[config.mk]
export PLATFORM = asap7
export DESIGN_NAME = trace_capture_buffer
export DESIGN_NICKNAME = d
export VERILOG_FILES = /design/src/rtl/trace_capture_buffer.sv
export SDC_FILE = /design/constraint.sdc
export NUM_CORES = 1
export LEC_CHECK = 0
export BUFFER_PORTS_ARGS = -buffer_cell BUFx2_ASAP7_75t_R
export CAP_MARGIN = 20
export CORE_UTILIZATION = 44
export CORNER = BC
export DETAILED_ROUTE_END_ITERATION = 6
export HOLD_SLACK_MARGIN = 12.0
export PLACE_DENSITY_LB_ADDON = 0.08
export SLEW_MARGIN = 20
export SYNTH_ARGS = -nofsm -noshare
export SYNTH_HDL_FRONTEND = slang
export SYNTH_SLANG_ARGS = --single-unit
[constraint.sdc]
# times in ps, capacitances in fF
create_clock -name clk -period 390 [get_ports clk]
set_input_delay 19.5 -clock clk [delete_from_list [all_inputs] [get_ports clk]]
set_output_delay 19.5 -clock clk [all_outputs]
set_load 10 [all_outputs]
[src/rtl/trace_capture_buffer.sv]
// trace_capture_buffer: arms on a PC trigger, then records {pc, alu_result} per commit
// into a circular FIFO that a reader drains over a first-word-fall-through valid/ready port.
module trace_capture_buffer #(
    parameter int XLEN  = 32,
    parameter int DEPTH = 16,
    parameter int AW    = 4
) (
    input  logic            clk,
    input  logic            reset,
    input  logic [XLEN-1:0] pc_out,
    input  logic [XLEN-1:0] alu_result,
    input  logic            commit_valid,
    input  logic            arm,
    input  logic            trig_en,
    input  logic [XLEN-1:0] trig_pc,
    input  logic            stop_on_full,
    input  logic            rd_ready,
    output logic            rd_valid,
    output logic [XLEN-1:0] rd_pc,
    output logic [XLEN-1:0] rd_alu,
    output logic [AW:0]     count,
    output logic [1:0]      state,
    output logic            overflow
);
    typedef enum logic [1:0] {IDLE, ARMED, CAPTURE, FROZEN} state_t;

    state_t            state_q, state_d;
    logic [AW-1:0]     wr_ptr_q, rd_ptr_q;
    logic [AW:0]       count_q, count_d;
    logic              overflow_q;
    logic [2*XLEN-1:0] mem [DEPTH];
    logic              trig_hit, push_req, full, push, pop, drop;

    // arm wins over a trigger arriving in the same cycle
    assign trig_hit = state_q == ARMED && commit_valid && !arm && (!trig_en || pc_out == trig_pc);
    assign push_req = commit_valid && (state_q == CAPTURE || trig_hit);
    assign full     = count_q == (AW+1)'(DEPTH);
    assign pop      = count_q != '0 && rd_ready;
    assign push     = push_req && (!full || pop);
    assign drop     = push_req && full && !pop;
    assign count_d  = count_q + (AW+1)'(push) - (AW+1)'(pop);

    always_ff @(posedge clk) begin
        if (reset) begin
            state_q    <= IDLE;
            wr_ptr_q   <= '0;
            rd_ptr_q   <= '0;
            count_q    <= '0;
            overflow_q <= 1'b0;
        end else begin
            state_q    <= state_d;
            wr_ptr_q   <= wr_ptr_q + AW'(push);
            rd_ptr_q   <= rd_ptr_q + AW'(pop);
            count_q    <= count_d;
            overflow_q <= arm ? 1'b0 : (overflow_q || drop);
        end
    end

    always_ff @(posedge clk) begin
        if (push) mem[wr_ptr_q] <= {pc_out, alu_result};
    end

    always_comb begin
        state_d = state_q;
        if (arm)
            state_d = ARMED;
        else if (state_q == CAPTURE || trig_hit)
            state_d = (push && stop_on_full && count_d == (AW+1)'(DEPTH)) ? FROZEN : CAPTURE;
    end

    always_comb begin
        state    = state_q;
        rd_valid = count_q != '0;
        count    = count_q;
        overflow = overflow_q;
        {rd_pc, rd_alu} = mem[rd_ptr_q];
    end
endmodule

### Word-level counts from Yosys, hierarchy flattened

Memories as Yosys holds them, arrays and structs flattened. A register that Yosys moved wholly into a read port is not among the register bits.
Cells that the tools add are included.

* $add $sub $neg: 4
* equality and inequality tests: 5
* mux-type cells: 6
* reduce and logical (&&, ||, !) cells: 21

Operators with widths (count)
* $eq A32 B32 Y1: 1
* $eq A5 B5 Y1 const B: 2
* $logic_and A1 B1 Y1: 10
* $add A4 B1 Y4: 2
* $add A5 B1 Y5: 1
* $mux W1: 5
* $reduce_bool A5 Y1: 1
* $sub A5 B1 Y5: 1
* $logic_not A1 Y1: 4
* $logic_or A1 B1 Y1: 4
* $mux W4: 1
* $eq A2 B1 Y1 const B: 1
* $eq A2 B2 Y1 const B: 1
* $reduce_bool A2 Y1: 1
* $reduce_or A2 Y1: 1

* register bits: 16
* RAM bits: 1024
* output and inout bits: 73
* memories: 1

Memories
* mem: depth 16, width 64, rd ports 1, clocked after Yosys merged registers in 1, write ports 1, line 31 `logic [2*XLEN-1:0] mem [DEPTH];`

### Longest topological paths before layout

Gate-level depths: netlist of the first run.

* depth in word-level cells: 14
* depth in mapped cells: 16
* gate-level depth less buffers: 14

### Worst setup path after synthesis of the first run

OpenSTA, ideal clock, no wires.

* kind: input to register
* start: input port pc_out[18]
* end: register state_q[0] (netlist: state[0])
* setup time: 15.4 ps
* data arrival time: 362.8 ps
* data required time: 374.6 ps
* slack: 11.7 ps
* cell stages on the path: 16
* cells stage by stage: BUFx2 > XOR2x2 > OR4x1 > OR5x1 > OR4x1 > AO21x2 > BUFx6f > NAND2x1 > AOI21x1 > FAx1 > XNOR2x2 > XNOR2x2 > NAND3x1 > OR4x1 > AOI211x1 > AO32x1

* longest elaborated chain between the ends: 13
* elaborated cells on any way between the ends: 15
* those cells by class: add/sub (2); eq/ne (2); mux (3); reduce/logical (8)

Ends and longest elaborated chain
* start, declared: line 10 `input logic [XLEN-1:0] pc_out,`
* $eq A32 B32 Y1 (*): line 35 `assign trig_hit = state_q == ARMED && commit_valid && !arm && (!trig_en || pc_out == trig_pc);`
* $logic_or A1 B1 Y1 (*): line 35
* $logic_and A1 B1 Y1 (*): line 35
* $logic_or A1 B1 Y1 (*): line 36, 67
* $logic_and A1 B1 Y1: line 36 `assign push_req = commit_valid && (state_q == CAPTURE || trig_hit);`
* $logic_and A1 B1 Y1: line 39 `assign push = push_req && (!full || pop);`
* $add A5 B1 Y5: line 41 `assign count_d = count_q + (AW+1)'(push) - (AW+1)'(pop);`
* $sub A5 B1 Y5: line 41
* $eq A5 B5 Y1: line 68 `state_d = (push && stop_on_full && count_d == (AW+1)'(DEPTH)) ? FROZEN : CAPTURE;`
* $logic_and A1 B1 Y1: line 68
* $mux W1: line 68
* $mux W1: line 67 `else if (state_q == CAPTURE || trig_hit)`
* $mux W1: line 65 `if (arm)`
* end signal, assigned: line 51 `state_q <= state_d;`
* end, declared: line 27 `state_t state_q, state_d;`

Every way passes the cells marked *; elsewhere a longest branch is shown, timed or not. The select of a mux whose other input is x is not followed.
A chain may end at the register's enable or synchronous reset.

==> results.json, run 1 <==
{
  "status": "complete, but fails checks",
  "violations": "setup timing",
  "routed_wl_um": 17100,
  "power_mw": 11.3,
  "path_cells": "BUFx6f > BUFx10 > OA211x2 > OA21x2 > AO21x1 > AO21x1 > BUFx6f",
  "crit_family": "compound AO/OA/AOI/OAI gates",
  "hold_path_depth": 7,
  "rows": 148,
  "crit_arrival_ps": 373,
  "cts_tree": "done",
  "rsz0062_at_grt": "true",
  "worst_ep_required_time_ps": 371,
  "avgSynthCellArea_um2": 0.125,
  "vias": 49800,
  "ys_ff_latch": 1040,
  "synth_compound_area_share_pct": 25.6,
  "fin_crit_sh_pct": 101,
  "skew_ps": 10.5,
  "fmax_mhz": 2550,
  "syn_nets": 5805,
  "grt_max_degree": 152,
  "place_inst": 5981,
  "maxSlewViolCount": 0,
  "setup_viol": 3,
  "grt_pass1_vias": 43400,
  "gp_congestion": 0.545,
  "cts_sinks": 1040,
  "synth_area_um2": 713,
  "area_growth_pct": 9.87,
  "crit_type": "register to primary output",
  "overflow": 0,
  "slew_headroom_pct": 42.1,
  "cp-startpoint": "rd_ptr_q[0]",
  "peakVddDrop_mv": 4.94,
  "reg2reg_depth": 15,
  "yosysUniqueCellTypes": 29,
  "synth-simple-area-share_pct": 22.2,
  "async_flop_share_pct": 0,
  "p_leak_nw": 579,
  "insertion_delay_ps": 86,
  "fill_cells": 8398,
  "synth_xor_area_share_pct": 0.877,
  "diodes": 0,
  "final_cells": 6470,
  "via_per_inst": 7.70,
  "grt_busiest_layer": "M2",
  "fin_crit_ps": 392,
  "power_density_nw_per_um2": 14400,
  "design.core.area_um2": 1610,
  "wire_per_inst_um": 2.64,
  "finalSetupTns_ps": -3.83,
  "ys_seq_area_share_pct": 42.5,
  "dpl_cell_area_um2": 728,
  "cpMaxStageDelayCell": "OA211x2",
  "dieArea_um2": 1790,
  "r2r-end": "state[0]",
  "boundaryPins": 176,
  "postSynthCellCount": 5701,
  "cts_buffer_depth": 3,
  "synth_fa_ha_area_share_pct": 0.0286,
  "grtUsagem3_pct": 21.5,
  "dieWidth_um": 42.3,
  "yosys_warnings": 1,
  "initialDrtViolationCount": 1005,
  "layout.nets": 6162,
  "final_layout_size_suffix_gt1_share_pct": 34.7,
  "finish.utilization_pct": 48.7,
  "clockRootBuffer": "BUFx8",
  "drc": 0,
  "design_area_um2": 784,
  "track_usage_pct": 11.0,
  "critPathCaptureType": "primary output",
  "min_from": "pc_out[18]",
  "layout_common_cells": "DFFHQNx1 (1036), NAND2x1 (950), AO21x1 (719)",
  "cts_buffers": 56,
  "dp_hpwl_um": 10300,
  "fp.dieH_um": 42.3,
  "h-tree-depth": 2,
  "grt_first_pass_wirelength_um": 25100,
  "holdCritPathClass": "input port to register",
  "reg2reg_slack_ps": 41,
  "worst_pin_slew_ps": 185,
  "setup.worst_path.start_class": "register",
  "layout_commonest_cell": "DFFHQNx1",
  "pre_cts_ws_ps": -7.99,
  "crit_buf_inv": 3,
  "crit_path_max_incr_delay_ps": 63,
  "initial_utilization_pct": 44.4,
  "grt_util_m2_pct": 29.5,
  "synthFlopType": "DFFHQNx1",
  "path_max_fanout": 78,
  "synth_comb_area_leader": "compound AO/OA/AOI/OAI gates",
  "hold_slack_ps": 19.9,
  "maxCapViolations": 0,
  "first_pass_iters": 4,
  "setup_slack_ps": -2.33,
  "ant_nets": 0,
  "final-hold-violation-count": 0,
  "clkTransAtPathRegs_ps": 15,
  "port_buffers": 175,
  "r2r-start": "count[1]",
  "min_to": "mem[2][50]",
  "grt.m4_usage_pct": 1.35
}
[synth_stat cells (9+ instances only)]
library cell	n	area, µm²
DFFHQNx1	1040	303
NAND2x1	951	83.2
AO21x1	719	62.9
OA21x2	564	57.6
NOR2x1	487	42.6
BUFx2	471	34.3
INVx1	470	20.6
OA211x2	448	52.3
OR3x1	132	11.5
AND3x1	72	6.30
OAI21x1	67	7.81
OR2x2	66	5.77
BUFx3	51	4.46
AND4x1	39	3.98
XOR2x2	32	5.13
AND2x2	22	1.92
OR4x1	13	1.33
BUFx6f	11	1.60
OR5x1	9	1.05
[final cells by class]
type	count	area (µm²)	area share [%]
Tap cell	371	10.8	1.38
Clock inverter	10	1.33	0.169
Timing Repair Buffer	843	76.7	9.79
Inverter	470	20.7	2.64
Multi-Input combinational cell	3647	347	44.3
Clock buffer	89	23.2	2.96
Sequential cell	1040	303	38.7
[cell families (layout without fill, tap and decap cells)]
family	count (synthesis)	in the layout
AO/OA/AOI/OAI	1813	1813
flip-flops	1040	1040
buffers and inverters	1014	1412
XOR/XNOR	39	39
AND/OR/NAND/NOR	1794	1794
adder cells (fa/ha/maj)	1	1
[layer usage]
layer / vias up / share of wire [%] / wire length, µm
M7: - / 0 / 0
M6: 0 / 0 / 0
M5: 2 / 1.7 / 294
M4: 220 / 6.3 / 1080
M3: 1950 / 46 / 7850
M2: 28200 / 46 / 7850
M1: 19500 / - / -
[state kept, by name (all words and copies together) (netlist names)]
| name | cells |
|---|---|
| count | 5 |
| rd_ptr_q | 4 |
| state | 2 |
| mem | 1024 |
| wr_ptr_q | 4 |
| overflow | 1 |
[how the worst max path moves through the flow]
stage | endpoint | depth (start not counted)
6_report | rd_pc[7] | 7
5_1_grt | rd_pc[7] | 7
4_1_cts | rd_alu[19] | 8
3_5_place_dp | state[0] | 15
3_3_place_gp | state[0] | 15
2_1_floorplan | state[0] | 16
[worst reg2reg max path: stages (launching register included)]
cell and delay, ps:
DFFHQNx1 52, AND3x1 26, AND2x2 19, AND3x1 23, AOI211x1 11, BUFx2 20, NAND2x1 13, AOI21x1 13
FAx1 30, XNOR2x2 29, XNOR2x2 27, NAND3x1 16, OR4x1 18, AOI211x1 13, AO32x1 25, BUFx2 14
[repair_timing]
item | 4_1_cts | 5_1_grt
hold buffers | 376 | 1
endpoints found under the hold margin | 1040 | 1
cloned | 0 | 3
endpoints found under the setup margin | 17 | 42
setup buffers | 3 | 7
pin swaps | 2 | 34
resized for setup | 4 | 42
[where the power goes]
part	internal, mW	leakage [nW]	switching, mW
clock network	1.68	23.6	1.48
logic	1.75	422	2.06
registers	4.20	133	0.103
(Power assumes the default switching activity.)
==> inputs of run 2 (changes only) <==
- CTS_BUF_LIST: unset -> BUFx8_ASAP7_75t_R BUFx16f_ASAP7_75t_R
==> run 2 against run 1 <==
The run still ends with setup timing unresolved; maximum frequency grew 0.54%; clock power shrank 5%; wire length is essentially flat; utilization shrank 0.13 points; register-to-register slack about the same; combinational power barely moved; critical path type unchanged; largest power group unchanged.
==> results.json, run 2 (synthesis results as in run 1) <==
{
  "status": "complete, but fails checks",
  "violations": "setup timing",
  "dieWidth_um": 42.3,
  "crit_type": "register to primary output",
  "hold_path_depth": 7,
  "wire_per_inst_um": 2.64,
  "slew_headroom_pct": 43.6,
  "final_cells": 6467,
  "first_pass_iters": 4,
  "port_buffers": 175,
  "wl_m3_um": 7860,
  "p_leak_nw": 577,
  "design_area_um2": 781,
  "overflow": 0,
  "initialDrtViolationCount": 1021,
  "final-hold-violation-count": 0,
  "m2Wirelength_um": 7870,
  "fmax_mhz": 2560,
  "clockRootBuffer": "BUFx8",
  "grt_pass1_vias": 43400,
  "reg2reg_depth": 15,
  "fp.dieH_um": 42.3,
  "layout.nets": 6159,
  "peakVddDrop_mv": 4.91,
  "initial_utilization_pct": 44.4,
  "routed_wl_um": 17100,
  "diodes": 0,
  "skew_ps": 10.7,
  "holdCritPathClass": "input port to register",
  "dp_hpwl_um": 10300,
  "power_density_nw_per_um2": 14200,
  "rows": 148,
  "cts_sinks": 1040,
  "h-tree-depth": 2,
  "dieArea_um2": 1790,
  "clkPwrFrac_pct": 26.9,
  "layout_commonest_cell": "DFFHQNx1",
  "critPathCaptureType": "primary output",
  "gp_congestion": 0.545,
  "crit_arrival_ps": 371,
  "grt_first_pass_wirelength_um": 25100,
  "swShare_pct": 32.8,
  "fin_crit_sh_pct": 100,
  "final_layout_size_suffix_gt1_share_pct": 34.5,
  "cts_buffer_depth": 3,
  "cts_tree": "done",
  "top_register": "mem",
  "cts_buffers": 56,
  "rsz0062_at_grt": "true",
  "insertion_delay_ps": 86,
  "largest_reg_flops": 1024,
  "seqPwrFrac_pct": 38.8,
  "design.core.area_um2": 1610,
  "area_growth_pct": 9.58,
  "vias": 49800,
  "power_switching_mw": 3.64,
  "via_per_inst": 7.70,
  "setup_viol": 1,
  "path_max_fanout": 55,
  "p_int_mw": 7.46,
  "layout_common_cells": "DFFHQNx1 (1036), NAND2x1 (950), AO21x1 (719)",
  "grt_max_degree": 152,
  "maxCapViolations": 0,
  "clkTransAtPathRegs_ps": 15,
  "maxSlewViolCount": 0,
  "boundaryPins": 176,
  "wl_m4_um": 1060,
  "ant_nets": 0,
  "worst_pin_slew_ps": 180,
  "track_usage_pct": 11.0,
  "worst_ep_required_time_ps": 371,
  "setup.worst_path.start_class": "register",
  "place_inst": 5981,
  "fin_crit_ps": 390,
  "drc": 0,
  "pwr-share-comb_pct": 34.3,
  "setup_slack_ps": -0.204,
  "dpl_cell_area_um2": 728
}
## run 2: cell count changes in the layout (fill, tap and decap cells not counted)
| cell | change |
|---|---|
| BUFx2 | -13 |
| BUFx16f | +4 |
| BUFx4f | -9 |
| BUFx12 | -9 |
| BUFx8 | +9 |
| BUFx24 | -4 |
| INVx2 | +9 |
| INVx1 | +10 |
## run 2: layout make-up
type / instances / area, µm²
sequential: 1040 / 303
fill: 8422 / 826
clock inverter: 29 / 2.29
inverter: 470 / 20.7
clock buffer: 70 / 20.4
tap: 371 / 10.8
timing repair buffer: 840 / 76.5
multi-input combinational: 3647 / 347
## run 2: routing by layer
layer	track usage (%)	up-vias	share of wire, %
M3	21.5	1929	46
M1	-	19400	-
M4	1.34	214	6.2
M2	29.4	28200	46
M6	0	0	0
M5	1.48	4	1.7
M7	0	-	0
## run 2: power groups by stage
stage          clock network, mW  registers, mW  logic [mW]
2_1_floorplan                  0           4.44        3.10
3_3_place_gp                   0           4.47        3.62
5_1_grt                     3.14           4.31        3.95
4_1_cts                     3.03           4.31        3.74
3_5_place_dp                   0           4.46        3.62
6_report                    2.99           4.31        3.80
## run 2: critical path: stages, from the launching register on
cell	delay [ps]
DFFHQNx3	52
BUFx6f	18
BUFx10	21
OA211x2	64
OA21x2	18
AO21x1	18
AO21x1	18
BUFx6f	18
## run 2: repair_timing
action                                  4_1_cts  5_1_grt
hold buffers                                374        0
setup buffers                                 3        7
pin swaps                                     2       33
hold endpoints to repair                   1040        0
resized for setup                             4       42
endpoints found under the setup margin       17       42
cloned                                        0        3
## run 2: metrics by stage
stage	hold slack (ps)	setup TNS, ps	power (mW)	setup WS [ps]	utilization (%)
floorplan	14.8	0	7.54	11.7	-
global placement	31.5	-7.92	8.09	-7.92	45.3
detailed placement	31.8	-7.99	8.09	-7.99	45.3
CTS	12.1	0	11.1	0.740	48.4
global route	13.8	-10.8	11.4	-10.2	48.6
finish	20.0	-0.204	11.1	-0.204	48.6
## run 2: path summary, 6_finish.rpt
kind | startpoint | to | slack, ps
setup / recovery | rd_ptr_q[0] | rd_pc[10] | -0.2
hold / removal | pc_out[18] | mem[2][50] | 20
setup reg to reg | count[1] | state[0] | 41
hold reg to reg | mem[7][33] | mem[7][33] | 45
==> inputs of run 3 (changes only) <==
- CTS_BUF_LIST: BUFx8_ASAP7_75t_R BUFx16f_ASAP7_75t_R -> BUFx16f_ASAP7_75t_R
- RECOVER_POWER: unset -> 25
==> run 3 against run 2 <==
The run now ends clean; first-iteration DRC count down 7.1%; via count down 0.78%; combinational power down 2%; clock skew up 1.1 ps; critical path depth up 1; sequential power about the same; wire length down 0.20%; maximum frequency up 1.1%; hold slack worse by 2.6 ps; utilization down 0.42 points; non-clock buffer count down 70; final cell count down 1.1%.
==> results.json, run 3 (synthesis results as in run 1) <==
{
  "boundaryPins": 176,
  "path_max_fanout": 96,
  "p_leak_nw": 569,
  "ant_nets": 0,
  "dpl_cell_area_um2": 728,
  "final_cells": 6397,
  "fill_cells": 8374,
  "critPathCaptureType": "primary output",
  "setup_viol": 0,
  "clkTransAtPathRegs_ps": 15,
  "crit_type": "register to primary output",
  "initial_utilization_pct": 44.4,
  "hold_slack_ps": 17.4,
  "port_buffers": 175,
  "layout_commonest_cell": "DFFHQNx1",
  "crit_path_max_incr_delay_ps": 52,
  "fin_crit_sh_pct": 98.9,
  "power_mw": 11.0,
  "cts_buffer_depth": 3,
  "cpMostUsedCell": "BUFx6f",
  "design_area_um2": 775,
  "crit_arrival_ps": 366,
  "power_density_nw_per_um2": 14200,
  "m2Wirelength_um": 7860,
  "r2r-end": "state[0]",
  "routed_wl_um": 17000,
  "fmax_mhz": 2590,
  "peakVddDrop_mv": 5.79,
  "reg2reg_slack_ps": 53,
  "vias": 49400,
  "min_from": "pc_out[3]",
  "grt_first_pass_wirelength_um": 25100,
  "maxSlewViolCount": 0,
  "largest_reg_flops": 1024,
  "dieWidth_um": 42.3,
  "cpMaxStageDelayCell": "DFFHQNx3",
  "setup.worst_path.start_class": "register",
  "area_growth_pct": 8.63,
  "wl_m3_um": 7820,
  "worst_ep_required_time_ps": 371,
  "grt_max_degree": 152,
  "r2r-start": "count[1]",
  "dp_hpwl_um": 10300,
  "path_cells": "BUFx6f > BUFx6f > NAND2x1 > OA211x2 > OR3x1 > AND3x1 > AO21x1 > BUFx2",
  "cts_sinks": 1040,
  "wl_m4_um": 1070,
  "wire_per_inst_um": 2.66,
  "worst_pin_slew_ps": 209,
  "status": "completed",
  "final-hold-violation-count": 0,
  "design.core.area_um2": 1610,
  "top_register": "mem",
  "holdCritPathClass": "input port to register",
  "gp_congestion": 0.545,
  "place_inst": 5981,
  "diodes": 0,
  "grt_pass1_vias": 43100,
  "reg2reg_depth": 14,
  "clockRootBuffer": "BUFx16f",
  "insertion_delay_ps": 75,
  "drc": 0,
  "fin_crit_ps": 386,
  "cts_buffers": 56,
  "track_usage_pct": 11.1,
  "skew_ps": 11.8,
  "first_pass_iters": 4,
  "min_to": "mem[1][35]",
  "hold_path_depth": 5,
  "maxCapViolations": 0,
  "overflow": 0,
  "rows": 148,
  "initialDrtViolationCount": 949,
  "layout.nets": 6089,
  "fp.dieH_um": 42.3,
  "dieArea_um2": 1790,
  "h-tree-depth": 2,
  "cp-startpoint": "rd_ptr_q[0]",
  "slew_headroom_pct": 34.6,
  "via_per_inst": 7.72,
  "final_layout_size_suffix_gt1_share_pct": 33.7,
  "cts_tree": "done",
  "layout_common_cells": "DFFHQNx1 (1036), NAND2x1 (951), AO21x1 (719)"
}
==> run 3: cell count changes in the layout (fill, tap and decap cells not counted), sizes merged <==
cell / previous run / this run
BUF: 910 / 831
INV: 497 / 506
==> run 3: how the worst max path moves through the flow <==
| stage | endpoint | slack (ps) | cells past startpoint |
|---|---|---|---|
| after CTS | rd_alu[19] | 2 | 6 |
| after floorplan | state[0] | 12 | 16 |
| after global routing | rd_alu[22] | -0.3 | 6 |
| after detailed placement | state[0] | -8 | 15 |
| after global placement | state[0] | -8 | 15 |
| final | rd_alu[31] | 4 | 8 |
==> run 3: final cells by class <==
type                       count  area [µm²]  area share (%)
inverter                     470        20.6            2.66
multi-input combinational   3647         347            44.8
clock inverter                38        2.81           0.363
clock buffer                  61        19.6            2.53
sequential                  1040         303            39.2
timing repair buffer         770        70.1            9.04
tap                          371        10.8            1.40
==> run 3: timing repair <==
action / 4_1_cts / 5_1_grt
pin swaps: 0 / 17
cloned: 0 / 2
hold buffers: 308 / 0
setup endpoints to repair: 4 / 32
setup buffers: 0 / 7
gates resized for setup: 2 / 6
endpoints found under the hold margin: 1040 / 0
==> run 3: stage by stage <==
stage	setup WS (ps)	TNS [ps]	util, %
after floorplan	11.7	0	-
after global placement	-7.92	-7.92	45.3
after detailed placement	-7.99	-7.99	45.3
after CTS	1.79	0	48.1
after global routing	-0.285	-0.493	48.2
final	4.23	0	48.2
==> run 3: layer usage <==
| metal | share of wire (%) | GRT usage, % | vias to the layer above |
|---|---|---|---|
| M6 | 0 | 0 | 0 |
| M4 | 6.3 | 1.34 | 227 |
| M1 | - | - | 19300 |
| M2 | 46 | 29.6 | 27900 |
| M5 | 1.7 | 1.46 | 0 |
| M7 | 0 | 0 | - |
| M3 | 46 | 21.5 | 1912 |
==> run 3: worst max-delay path, delay by kind of cell, from the launching register on <==
family / cells / cell delay [ps]
and+or+nand+nor: 3 / 65
DFF: 1 / 52
AOI/OAI and AO/OA: 2 / 36
buffers and inverters: 3 / 69
==> run 3: report_power, final <==
part | switching, mW | internal, mW | leakage (nW)
registers | 0.103 | 4.21 | 133
clock network | 1.49 | 1.47 | 21.4
logic | 2.04 | 1.70 | 415
total | 3.64 | 7.37 | 569
